`src/rtl/hippo_rvfi_pkg.sv`:
```
// Shared types for the RVFI retirement monitor: error codes, monitor states
// and the packed trace record pushed into the drain FIFO.
package hippo_rvfi_pkg;

    localparam int REC_W = 84;

    typedef enum logic [3:0] {
        ERR_NONE  = 4'd0,
        ERR_ORDER = 4'd1,
        ERR_PC    = 4'd2,
        ERR_RS1   = 4'd3,
        ERR_RS2   = 4'd4,
        ERR_RD0   = 4'd5,
        ERR_WMASK = 4'd6
    } err_code_t;

    typedef enum logic [1:0] {
        ST_FIRST,
        ST_RUN,
        ST_HALTED,
        ST_ERROR
    } mon_state_t;

    typedef struct packed {
        logic [15:0] order;
        logic [31:0] pc;
        logic [31:0] insn;
        logic [3:0]  err;
    } trace_rec_t;

endpackage

```
`src/rtl/hippo_rvfi_fifo.sv`:
```
// Synchronous first-word-fall-through FIFO for trace records.
// A push while full is accepted only when a pop frees a slot in the same cycle.
module hippo_rvfi_fifo #(
    parameter int Width = 84,
    parameter int Depth = 8
) (
    input  logic             clk_i,
    input  logic             rst_i,
    input  logic             push_i,
    input  logic [Width-1:0] data_i,
    output logic             full_o,
    input  logic             pop_i,
    output logic [Width-1:0] data_o,
    output logic             empty_o
);

    localparam int AW = $clog2(Depth);

    logic [Width-1:0] mem_q [Depth];
    logic [AW-1:0]    wrPtr_q;
    logic [AW-1:0]    rdPtr_q;
    logic [AW:0]      count_q;
    logic             doPush;
    logic             doPop;

    assign empty_o = (count_q == '0);
    assign full_o  = (count_q == (AW+1)'(Depth));
    assign data_o  = mem_q[rdPtr_q];
    assign doPop   = pop_i && !empty_o;
    assign doPush  = push_i && (!full_o || doPop);

    // Storage array is written on accepted pushes; contents need no reset.
    always_ff @(posedge clk_i) begin
        if (doPush) begin
            mem_q[wrPtr_q] <= data_i;
        end
    end

    // Pointers and occupancy; simultaneous push and pop leave the count unchanged.
    always_ff @(posedge clk_i) begin
        if (rst_i) begin
            wrPtr_q <= '0;
            rdPtr_q <= '0;
            count_q <= '0;
        end else begin
            if (doPush) begin
                wrPtr_q <= wrPtr_q + AW'(1);
            end
            if (doPop) begin
                rdPtr_q <= rdPtr_q + AW'(1);
            end
            case ({doPush, doPop})
                2'b10:   count_q <= count_q + (AW+1)'(1);
                2'b01:   count_q <= count_q - (AW+1)'(1);
                default: count_q <= count_q;
            endcase
        end
    end

endmodule

```
`src/rtl/hippo_rvfi_monitor.sv`:
```
// RVFI retirement stream consumer: shadow register file, per-beat consistency
// checks with first-error latching, and a trace record FIFO drained by valid/ready.
module hippo_rvfi_monitor
    import hippo_rvfi_pkg::*;
#(
    parameter int          FifoDepth = 8,
    parameter logic [31:0] ResetPc   = 32'h0,
    parameter logic [31:0] RegMask   = 32'hFFFFFFE6
) (
    input  logic              clk_i,
    input  logic              rst_i,
    input  logic              rvfi_valid,
    input  logic [63:0]       rvfi_order,
    input  logic [31:0]       rvfi_insn,
    input  logic              rvfi_halt,
    input  logic [4:0]        rvfi_rs1_addr,
    input  logic [4:0]        rvfi_rs2_addr,
    input  logic [31:0]       rvfi_rs1_rdata,
    input  logic [31:0]       rvfi_rs2_rdata,
    input  logic [4:0]        rvfi_rd_addr,
    input  logic [31:0]       rvfi_rd_wdata,
    input  logic [31:0]       rvfi_pc_rdata,
    input  logic [31:0]       rvfi_pc_wdata,
    output logic              rec_valid_o,
    input  logic              rec_ready_i,
    output logic [REC_W-1:0]  rec_data_o,
    output logic              err_o,
    output logic [3:0]        err_code_o,
    output logic [63:0]       err_order_o,
    output logic [31:0]       retired_o,
    output logic              halted_o,
    output logic              overflow_o
);

    mon_state_t  state_q;
    mon_state_t  state_d;
    logic [31:0] shadow_q [32];
    logic [63:0] lastOrder_q;
    logic [31:0] lastPcW_q;
    logic [31:0] retired_q;
    logic        halted_q;
    logic        err_q;
    err_code_t   errCode_q;
    logic [63:0] errOrder_q;
    logic        overflow_q;

    logic        beatActive;
    err_code_t   errCode;
    logic [31:0] rs1Val;
    logic [31:0] rs2Val;
    logic        pcBad;
    trace_rec_t  rec;
    logic        fifoFull;
    logic        fifoEmpty;
    logic        recPop;

    assign beatActive = rvfi_valid && (state_q == ST_FIRST || state_q == ST_RUN);
    assign recPop     = rec_valid_o && rec_ready_i;

    // Classify the incoming beat against pre-beat state; earlier checks win.
    always_comb begin
        errCode = ERR_NONE;
        rs1Val  = RegMask[rvfi_rs1_addr] ? shadow_q[rvfi_rs1_addr] : 32'd0;
        rs2Val  = RegMask[rvfi_rs2_addr] ? shadow_q[rvfi_rs2_addr] : 32'd0;
        pcBad   = (state_q == ST_FIRST) ? (rvfi_pc_rdata != ResetPc)
                                        : (rvfi_pc_rdata != lastPcW_q);
        if (state_q == ST_RUN && rvfi_order <= lastOrder_q) begin
            errCode = ERR_ORDER;
        end else if (pcBad) begin
            errCode = ERR_PC;
        end else if (rvfi_rs1_rdata != rs1Val) begin
            errCode = ERR_RS1;
        end else if (rvfi_rs2_rdata != rs2Val) begin
            errCode = ERR_RS2;
        end else if (rvfi_rd_addr == 5'd0 && rvfi_rd_wdata != 32'd0) begin
            errCode = ERR_RD0;
        end else if (!RegMask[rvfi_rd_addr] && rvfi_rd_wdata != 32'd0) begin
            errCode = ERR_WMASK;
        end
    end

    // Next monitor state: an error takes precedence over a halt on the same beat.
    always_comb begin
        state_d = state_q;
        if (beatActive) begin
            if (errCode != ERR_NONE) begin
                state_d = ST_ERROR;
            end else if (rvfi_halt) begin
                state_d = ST_HALTED;
            end else begin
                state_d = ST_RUN;
            end
        end
    end

    // Compact trace record built from the beat and its check result.
    always_comb begin
        rec.order = rvfi_order[15:0];
        rec.pc    = rvfi_pc_rdata;
        rec.insn  = rvfi_insn;
        rec.err   = errCode;
    end

    // Shadow register file follows every processed beat, erroring or not.
    always_ff @(posedge clk_i) begin
        if (rst_i) begin
            for (int i = 0; i < 32; i++) begin
                shadow_q[i] <= 32'd0;
            end
        end else if (beatActive && rvfi_rd_addr != 5'd0 && RegMask[rvfi_rd_addr]) begin
            shadow_q[rvfi_rd_addr] <= rvfi_rd_wdata;
        end
    end

    // Monitor state plus registered status outputs, sticky flags and counters.
    always_ff @(posedge clk_i) begin
        if (rst_i) begin
            state_q     <= ST_FIRST;
            lastOrder_q <= 64'd0;
            lastPcW_q   <= 32'd0;
            retired_q   <= 32'd0;
            halted_q    <= 1'b0;
            err_q       <= 1'b0;
            errCode_q   <= ERR_NONE;
            errOrder_q  <= 64'd0;
            overflow_q  <= 1'b0;
        end else begin
            state_q <= state_d;
            if (beatActive) begin
                lastOrder_q <= rvfi_order;
                lastPcW_q   <= rvfi_pc_wdata;
                retired_q   <= retired_q + 32'd1;
                if (rvfi_halt) begin
                    halted_q <= 1'b1;
                end
                if (errCode != ERR_NONE) begin
                    err_q      <= 1'b1;
                    errCode_q  <= errCode;
                    errOrder_q <= rvfi_order;
                end
                if (fifoFull && !recPop) begin
                    overflow_q <= 1'b1;
                end
            end
        end
    end

    hippo_rvfi_fifo #(
        .Width (REC_W),
        .Depth (FifoDepth)
    ) u_fifo (
        .clk_i   (clk_i),
        .rst_i   (rst_i),
        .push_i  (beatActive),
        .data_i  (rec),
        .full_o  (fifoFull),
        .pop_i   (recPop),
        .data_o  (rec_data_o),
        .empty_o (fifoEmpty)
    );

    assign rec_valid_o = !fifoEmpty;
    assign err_o       = err_q;
    assign err_code_o  = errCode_q;
    assign err_order_o = errOrder_q;
    assign retired_o   = retired_q;
    assign halted_o    = halted_q;
    assign overflow_o  = overflow_q;

endmodule

```
`config.mk`:
```
export PLATFORM = ihp-sg13g2
export DESIGN_NAME = hippo_rvfi_monitor
export DESIGN_NICKNAME = d
export VERILOG_FILES = /design/src/rtl/hippo_rvfi_pkg.sv /design/src/rtl/hippo_rvfi_fifo.sv /design/src/rtl/hippo_rvfi_monitor.sv
export SDC_FILE = /design/constraint.sdc
export NUM_CORES = 2
export LEC_CHECK = 0
export BUFFER_PORTS_ARGS = -buffer_cell sg13g2_buf_2
export CAP_MARGIN = 25
export CORE_MARGIN = 20
export CORE_UTILIZATION = 60
export DETAILED_ROUTE_END_ITERATION = 10
export GPL_TIMING_DRIVEN = 1
export PLACE_DENSITY = 0.91
export SYNTH_ARGS = -nofsm -noshare
export SYNTH_HDL_FRONTEND = slang
export SYNTH_SLANG_ARGS = --single-unit
export TNS_END_PERCENT = 50
```
`constraint.sdc`:
```
create_clock -name clk_i -period 3.43 [get_ports clk_i]
set_clock_uncertainty 0.05 [all_clocks]
set_input_delay 0.5145 -clock clk_i [delete_from_list [all_inputs] [get_ports clk_i]]
set_output_delay 0.5145 -clock clk_i [all_outputs]
set_load 0.03 [all_outputs]
```
Yosys cells after proc, flatten, opt, wreduce, memory -nomap -nowiden
Memories as Yosys holds them, arrays and structs flattened. A register that Yosys moved wholly into a read port is not among the register bits.
Cells that the tools add are included.
Widths: inputs -> output; s select.
{ "classes": {"order_cmp": 4, "muxes": 27, "eq_ne": 7, "reduce_logical": 28, "n_addsub": 5} }
{ "op_table": {"columns": ["op", "count"], "rows": [
  ["$mux 32", 3],
  ["$ne 32x32->1", 3],
  ["$le 64x64->1", 1],
  ["$reduce_bool 32->1", 2],
  ["$add 32x1->32 const B", 1],
  ["$reduce_or 32->1", 1],
  ["$mux 3", 8],
  ["$lt 5x6->1 const B", 3],
  ["$mux 1", 12],
  ["$logic_and 1x1->1", 10],
  ["$pmux 4 s2", 1],
  ["$add 3x1->3 const B", 2],
  ["$reduce_and 2->1", 3],
  ["$logic_not 5->1", 1],
  ["$mux 5", 1],
  ["$reduce_bool 5->1", 1],
  ["$add 4x1->4 const B", 1],
  ["$eq 2x1->1 const B", 2],
  ["$eq 4x4->1 const B", 1],
  ["$logic_not 1->1", 4],
  ["$logic_not 4->1", 1],
  ["$mux 2", 2],
  ["$reduce_bool 4->1", 1],
  ["$sub 4x1->4 const B", 1],
  ["4 further kinds", 5]
]} }
{ "totals": {"rom_bits": 96, "out_inout_bits": 188, "ram_bits": 1688, "ff_bits": 211, "n_memories": 5, "wordCells": 88} }
{ "memory_table": {"columns": ["memory", "words", "word_bits", "rd", "rd_ports_with_merged_regs", "wr", "line", "rtl"], "rows": [
  ["shadow_q", 32, 32, 2, 0, 32, "hippo_rvfi_monitor.sv:37", "logic [31:0] shadow_q [32];"],
  ["u_fifo.mem_q", 8, 83, 1, 1, 1, "hippo_rvfi_fifo.sv:19", "logic [Width-1:0] mem_q [Depth];"],
  ["(name not given)", 32, 1, 1, 0, 0, "hippo_rvfi_monitor.sv:110", "end else if (beatActive && rvfi_rd_addr != 5'd0 && RegMask[rvfi_rd_addr]) begin"],
  ["(name not given)", 32, 1, 1, 0, 0, "hippo_rvfi_monitor.sv:64", "rs2Val = RegMask[rvfi_rs2_addr] ? shadow_q[rvfi_rs2_addr] : 32'd0;"],
  ["(name not given)", 32, 1, 1, 0, 0, "hippo_rvfi_monitor.sv:63", "rs1Val = RegMask[rvfi_rs1_addr] ? shadow_q[rvfi_rs1_addr] : 32'd0;"]
]} }

Longest topological paths before layout
{ "logic_depth": {"ltp_word": 12, "mapped_depth": 21, "depth_no_buf": 12} }

Modules after synthesis
From an unflattened synthesis, not the netlist that was laid out.
{ "unflattened": {"cells_unflattened": 9305, "area_unflattened_um2": 179779.7} }
{ "by_module_without_submodules": {"columns": ["module", "seq_area_each_um2", "cells_each", "area_per_inst_um2", "instances"], "rows": [
  ["hippo_rvfi_monitor", 55259.4, 7403, 122319.4, 1],
  ["hippo_rvfi_fifo", 33557.3, 1902, 57460.2, 1]
]} }

Worst setup path after synthesis
Ideal clock, no wire load.
{ "synth_timing": {"kind": "input -> register", "startpoint": "in rvfi_rs1_addr[0]", "endpoint": "reg errOrder_q[25], in the netlist err_order_o[25]", "stages": 18, "arrival_ns": 2.685, "n_path_buf": 8, "path_slack_ns": 0.569, "setup_time_ns": 0.126, "cell_sequence": "buf_8 buf_4 buf_4 buf_4 mux4_1 o21ai_1 nand4_1 xor2_1 or4_1 or4_1 nor3_1 buf_2 a21o_1 buf_2 buf_8 buf_4 nand2_1 a21oi_1"} }
{ "synth_between": {"elab_chain_cells": 9, "elab_cells_between_ends": 10, "cone_classes": "eq/ne: 1; mux: 5; reduce/logical: 2; memory: 2"} }
{ "synth_lines": {"columns": ["element", "line", "rtl"], "rows": [
  ["start, declared", "hippo_rvfi_monitor.sv:16", "input logic [4:0] rvfi_rs1_addr,"],
  ["$mem_v2 32x1", null, null],
  ["$mux 1 (implied by the code)", "hippo_rvfi_monitor.sv:63", null],
  ["$mux 32 *", "hippo_rvfi_monitor.sv:63", null],
  ["$ne 32x32->1 *", "hippo_rvfi_monitor.sv:71", "end else if (rvfi_rs1_rdata != rs1Val) begin"],
  ["$mux 3 *", "hippo_rvfi_monitor.sv:71", null],
  ["$mux 3 *", "hippo_rvfi_monitor.sv:69", "end else if (pcBad) begin"],
  ["$mux 3 *", "hippo_rvfi_monitor.sv:67", "if (state_q == ST_RUN && rvfi_order <= lastOrder_q) begin"],
  ["$reduce_bool 4->1 *", "hippo_rvfi_monitor.sv:136", "if (errCode != ERR_NONE) begin"],
  ["$reduce_and 2->1 (no line) *", null, null],
  ["end signal, assigned", "hippo_rvfi_monitor.sv:139", "errOrder_q <= rvfi_order;"],
  ["end, declared", "hippo_rvfi_monitor.sv:44", "logic [63:0] errOrder_q;"]
]} }
Mark *: on every way between the ends. The rest lies on a longest branch, timed or not. The select of a mux whose other input is x is not followed.
A chain may end at the register's enable or synchronous reset.

Worst setup path after layout
{ "layout_timing": {"startpoint": "in rvfi_rs2_addr[0]", "endpoint": "reg errOrder_q[17], in the netlist err_order_o[17]"} }
{ "layout_between": {"elab_chain_cells": 10, "elab_cells_between_ends": 11, "cone_classes": "eq/ne: 1; mux: 6; reduce/logical: 2; memory: 2"} }
{ "layout_lines": {"columns": ["element", "line", "rtl"], "rows": [
  ["start, declared", "hippo_rvfi_monitor.sv:17", "input logic [4:0] rvfi_rs2_addr,"],
  ["$mem_v2 32x1", null, null],
  ["$mux 1 (implied by the code)", "hippo_rvfi_monitor.sv:64", null],
  ["$mux 32 *", "hippo_rvfi_monitor.sv:64", null],
  ["$ne 32x32->1 *", "hippo_rvfi_monitor.sv:73", "end else if (rvfi_rs2_rdata != rs2Val) begin"],
  ["$mux 3 *", "hippo_rvfi_monitor.sv:73", null],
  ["$mux 3 *", "hippo_rvfi_monitor.sv:71", null],
  ["$mux 3 *", "hippo_rvfi_monitor.sv:69", null],
  ["$mux 3 *", "hippo_rvfi_monitor.sv:67", null],
  ["$reduce_bool 4->1 *", "hippo_rvfi_monitor.sv:136", null],
  ["$reduce_and 2->1 (no line) *", null, null]
]} }
Marks and branches as above.

==> impl_metrics.toml <==
[outcome]
run_status = "finished with violations"
violations = "max-fanout violations, negative setup slack"

[hold_path]
hold_start = "rvfi_rd_wdata[15]"
min_path_type = "primary input to flop"
whs_path_depth = 3
min_to = "shadow_q[14][15]"

[yosys]
ys_ff_latch = 1805
syn_area_per_cell_um2 = 18.6
syn_area_um2 = 177000
yosysMostFrequentCell = "nand2_1"
synthFlopType = "dfrbpq_1"
synth_cell_types = 37
seq_area_frac_synth_pct = 50.0
synth_top_cell_area_share_pct = 50.0
yosysTopAreaCell = "dfrbpq_1"
synthCells = 9480
synthTopCellsByArea = "dfrbpq_1 (50%), mux2_1 (9.6%), mux4_1 (9.6%), nand2_1 (9.5%), o21ai_1 (6.0%)"
synthTopCellsByCount = "nand2_1 (2,322), dfrbpq_1 (1,805), o21ai_1 (1,177), mux2_1 (934), buf_1 (879)"
ys_warn_count = 1

[drt]
post_drt_wl_per_cell_um = 45.2
drt_wl_total_mm = 567
vias = 96021
via_per_inst = 7.66
drc_errors = 0
drt_iter0_markers = 13000
final_antenna_net_count = 0
dr.pass1.iters = 6

[die]
core_um2 = 291000
dieHeight_um = 583
initial_utilization_pct = 60.7
rows = 142
fp.dieW_um = 583
io_pins = 464
num_tap_cells = 0
dieArea_um2 = 340000

[clock_network]
numCtsBuffers = 307
hold_buffers = 0
clk_latency_ps = 460
htree_num_levels = 6
tritoncts = "done"
clock_path_buffers = 4
clk_pin_slew_ps = 30
cts-root-buf = "buf_16"
cts.sink_count = 1805

[setup_path]
crit_family = "buffers and inverters"
path_buf_inv = 12
slowest_stage = "and4_2"
cp_slowest_stage_delay_ps = 260
timing.rr.end = "retired_o[31]"
arrival_ps = 3770
worstPathCellList = "buf_2 -> buf_4 -> buf_2 -> buf_1 -> buf_2 -> buf_4 -> nand2b_1 -> o21ai_1 -> a22oi_1 -> and4_1 -> nor4_1 -> buf_1 -> xor2_1 -> buf_2 -> nand3_1 -> nor3_1 -> and4_2 -> buf_8 -> a21o_1 -> buf_8 -> buf_8 -> buf_1 -> nand2_1 -> a21oi_1"
reg2reg_from = "state_q[1]"
worst-setup-path-type = "primary input to flop"
worst-r2r-cell-count = 12
cp.depth = 24
cp-start-kind = "primary input"
crit_fanout = 8
setup.worst_path.start = "rvfi_rs2_addr[0]"
endpoint_kind = "flop"
cp.required_ps = 3680
r2r_slack_ps = 150
cp_common_cell = "buf_2"

[timing]
finalSetupTns_ps = -847
min_period_ps = 3510
fin_ws_ps = -83.0
drv_fanout = 1
slew_viol_final = 0
relSlewSlack_pct = 57.5
rsz0062_at_grt = "false"
setup_violations = 31
fin_crit_sh_pct = 102
finalHoldViolations = 0
worst_pin_slew_ps = 1070
clock.fmax_mhz = 285

[place]
place_congestion = 0.631
hpwl_mm = 389
numPortBuffers = 461

[finish]
n_antenna_cell = 0
area_delta_synth_final_pct = 21.2
nets = 12788
drive_above_1_share_pct = 10.1
regArea_um2 = 88400
num-fill-cells = 10186
multi_input_area_um2 = 78000
post-route-util_pct = 73.6

[job]
maxCapViolations = 0

[grt]
grt_max_degree = 17
grt_pass1_vias = 87957
track_usage_pct = 20.6
antenna_found_initial = 1
overflow = 0
grt_first_pass_wirelength_mm = 793

[pwr]
powerDensity_nw_per_um2 = 275
p_leak_nw = 6690
ir_drop_v = 0.0154
power_w = 0.0588
power by group:
part | internal, W | switching, W | total (W)
clock network | 0.0143 | 0.00739 | 0.0217
registers | 0.0303 | 0.000723 | 0.0310
logic | 0.00261 | 0.00347 | 0.00608
cell families (layout without fill, tap and decap cells):
group	after synthesis	in the layout	synth area share, %
other cells	2	1807	0.00821
flops	1805	1805	50.0
simple gates	3197	3197	14.1
xor+xnor	151	151	1.24
buf+inv	1200	2457	5.81
mux	1378	1378	19.2
compound gates	1747	1747	9.59
sequential cells by signal, indices dropped and copies added, names as in the netlist, named ones only:
signal and count:
shadow_q 928, u_fifo.mem_q 664, err_order_o 64, lastOrder_q 64, lastPcW_q 32, retired_o 32
u_fifo.count_q 4, err_code_o 3, u_fifo.rdPtr_q 3, u_fifo.wrPtr_q 3, state_q 2, err_o 1
halted_o 1, overflow_o 1
worst max path at each step:
stage / endpoint / slack (ps)
after detailed placement: err_order_o[17] / -650
after floorplan: err_order_o[25] / 570
after global routing: err_order_o[17] / 0.5
after global placement: err_order_o[3] / -330
after CTS: err_order_o[10] / 30
final: err_order_o[17] / -80
stage by stage:
stage	instance area (µm²)	hold slack, ps	setup WS (ps)	std cells
4_1_cts	214000	72.4	26.6	12540
3_5_place_dp	199000	225	-647	12201
6_report	214000	222	-83.0	12542
5_1_grt	214000	85.7	0.469	12542
2_1_floorplan	190000	212	569	11285
3_3_place_gp	199000	221	-334	12200
worst min-delay path: stages:
cell and delay (ps):
buf_2 90, nand2_1 40, o21ai_1 40
layout make-up:
class / instances / share of cell area, %
clock buffers: 337 / 7.14
clock inverters: 2 / 0.00593
inverters: 81 / 0.210
multi-input cells: 6473 / 36.4
flip-flops and latches: 1805 / 41.3
tie cells: 1807 / 6.12
repair buffers: 2037 / 8.79
repair_timing:
action,in CTS,in global routing
endpoints found under the setup margin,37,19
pin swaps,1,2
setup buffers,0,2
resized for setup,2,5
placed cells by master (no fill, tap or decap), types with 19 or more instances in the layout:
| master | count |
|---|---|
| mux4_1 | 444 |
| nand2_1 | 2322 |
| or2_1 | 23 |
| a21oi_1 | 257 |
| tiehi | 1805 |
| and4_1 | 19 |
| inv_1 | 77 |
| nor2_1 | 215 |
| nand3b_1 | 33 |
| buf_16 | 341 |
| nor2b_1 | 87 |
| xor2_1 | 73 |
| xnor2_1 | 78 |
| a22oi_1 | 147 |
| buf_8 | 119 |
| a21o_1 | 30 |
| buf_4 | 95 |
| nor3_1 | 56 |
| buf_1 | 1127 |
| nand3_1 | 83 |
| and2_1 | 45 |
| nand2b_1 | 177 |
| a221oi_1 | 135 |
| mux2_1 | 934 |
| dfrbpq_1 | 1805 |
| nand4_1 | 50 |
| buf_2 | 692 |
| o21ai_1 | 1177 |
| nor4_1 | 47 |
routing by layer:
layer	share of wire [%]	routed length (µm)	GRT usage, %	up-vias
Metal5	1.0	5880	0.281	-
Metal4	19	108000	6.87	615
Metal3	38	214000	28.2	11066
Metal2	42	239000	49.7	45289
Metal1	-	-	-	39051
(Power assumes the default switching activity.)
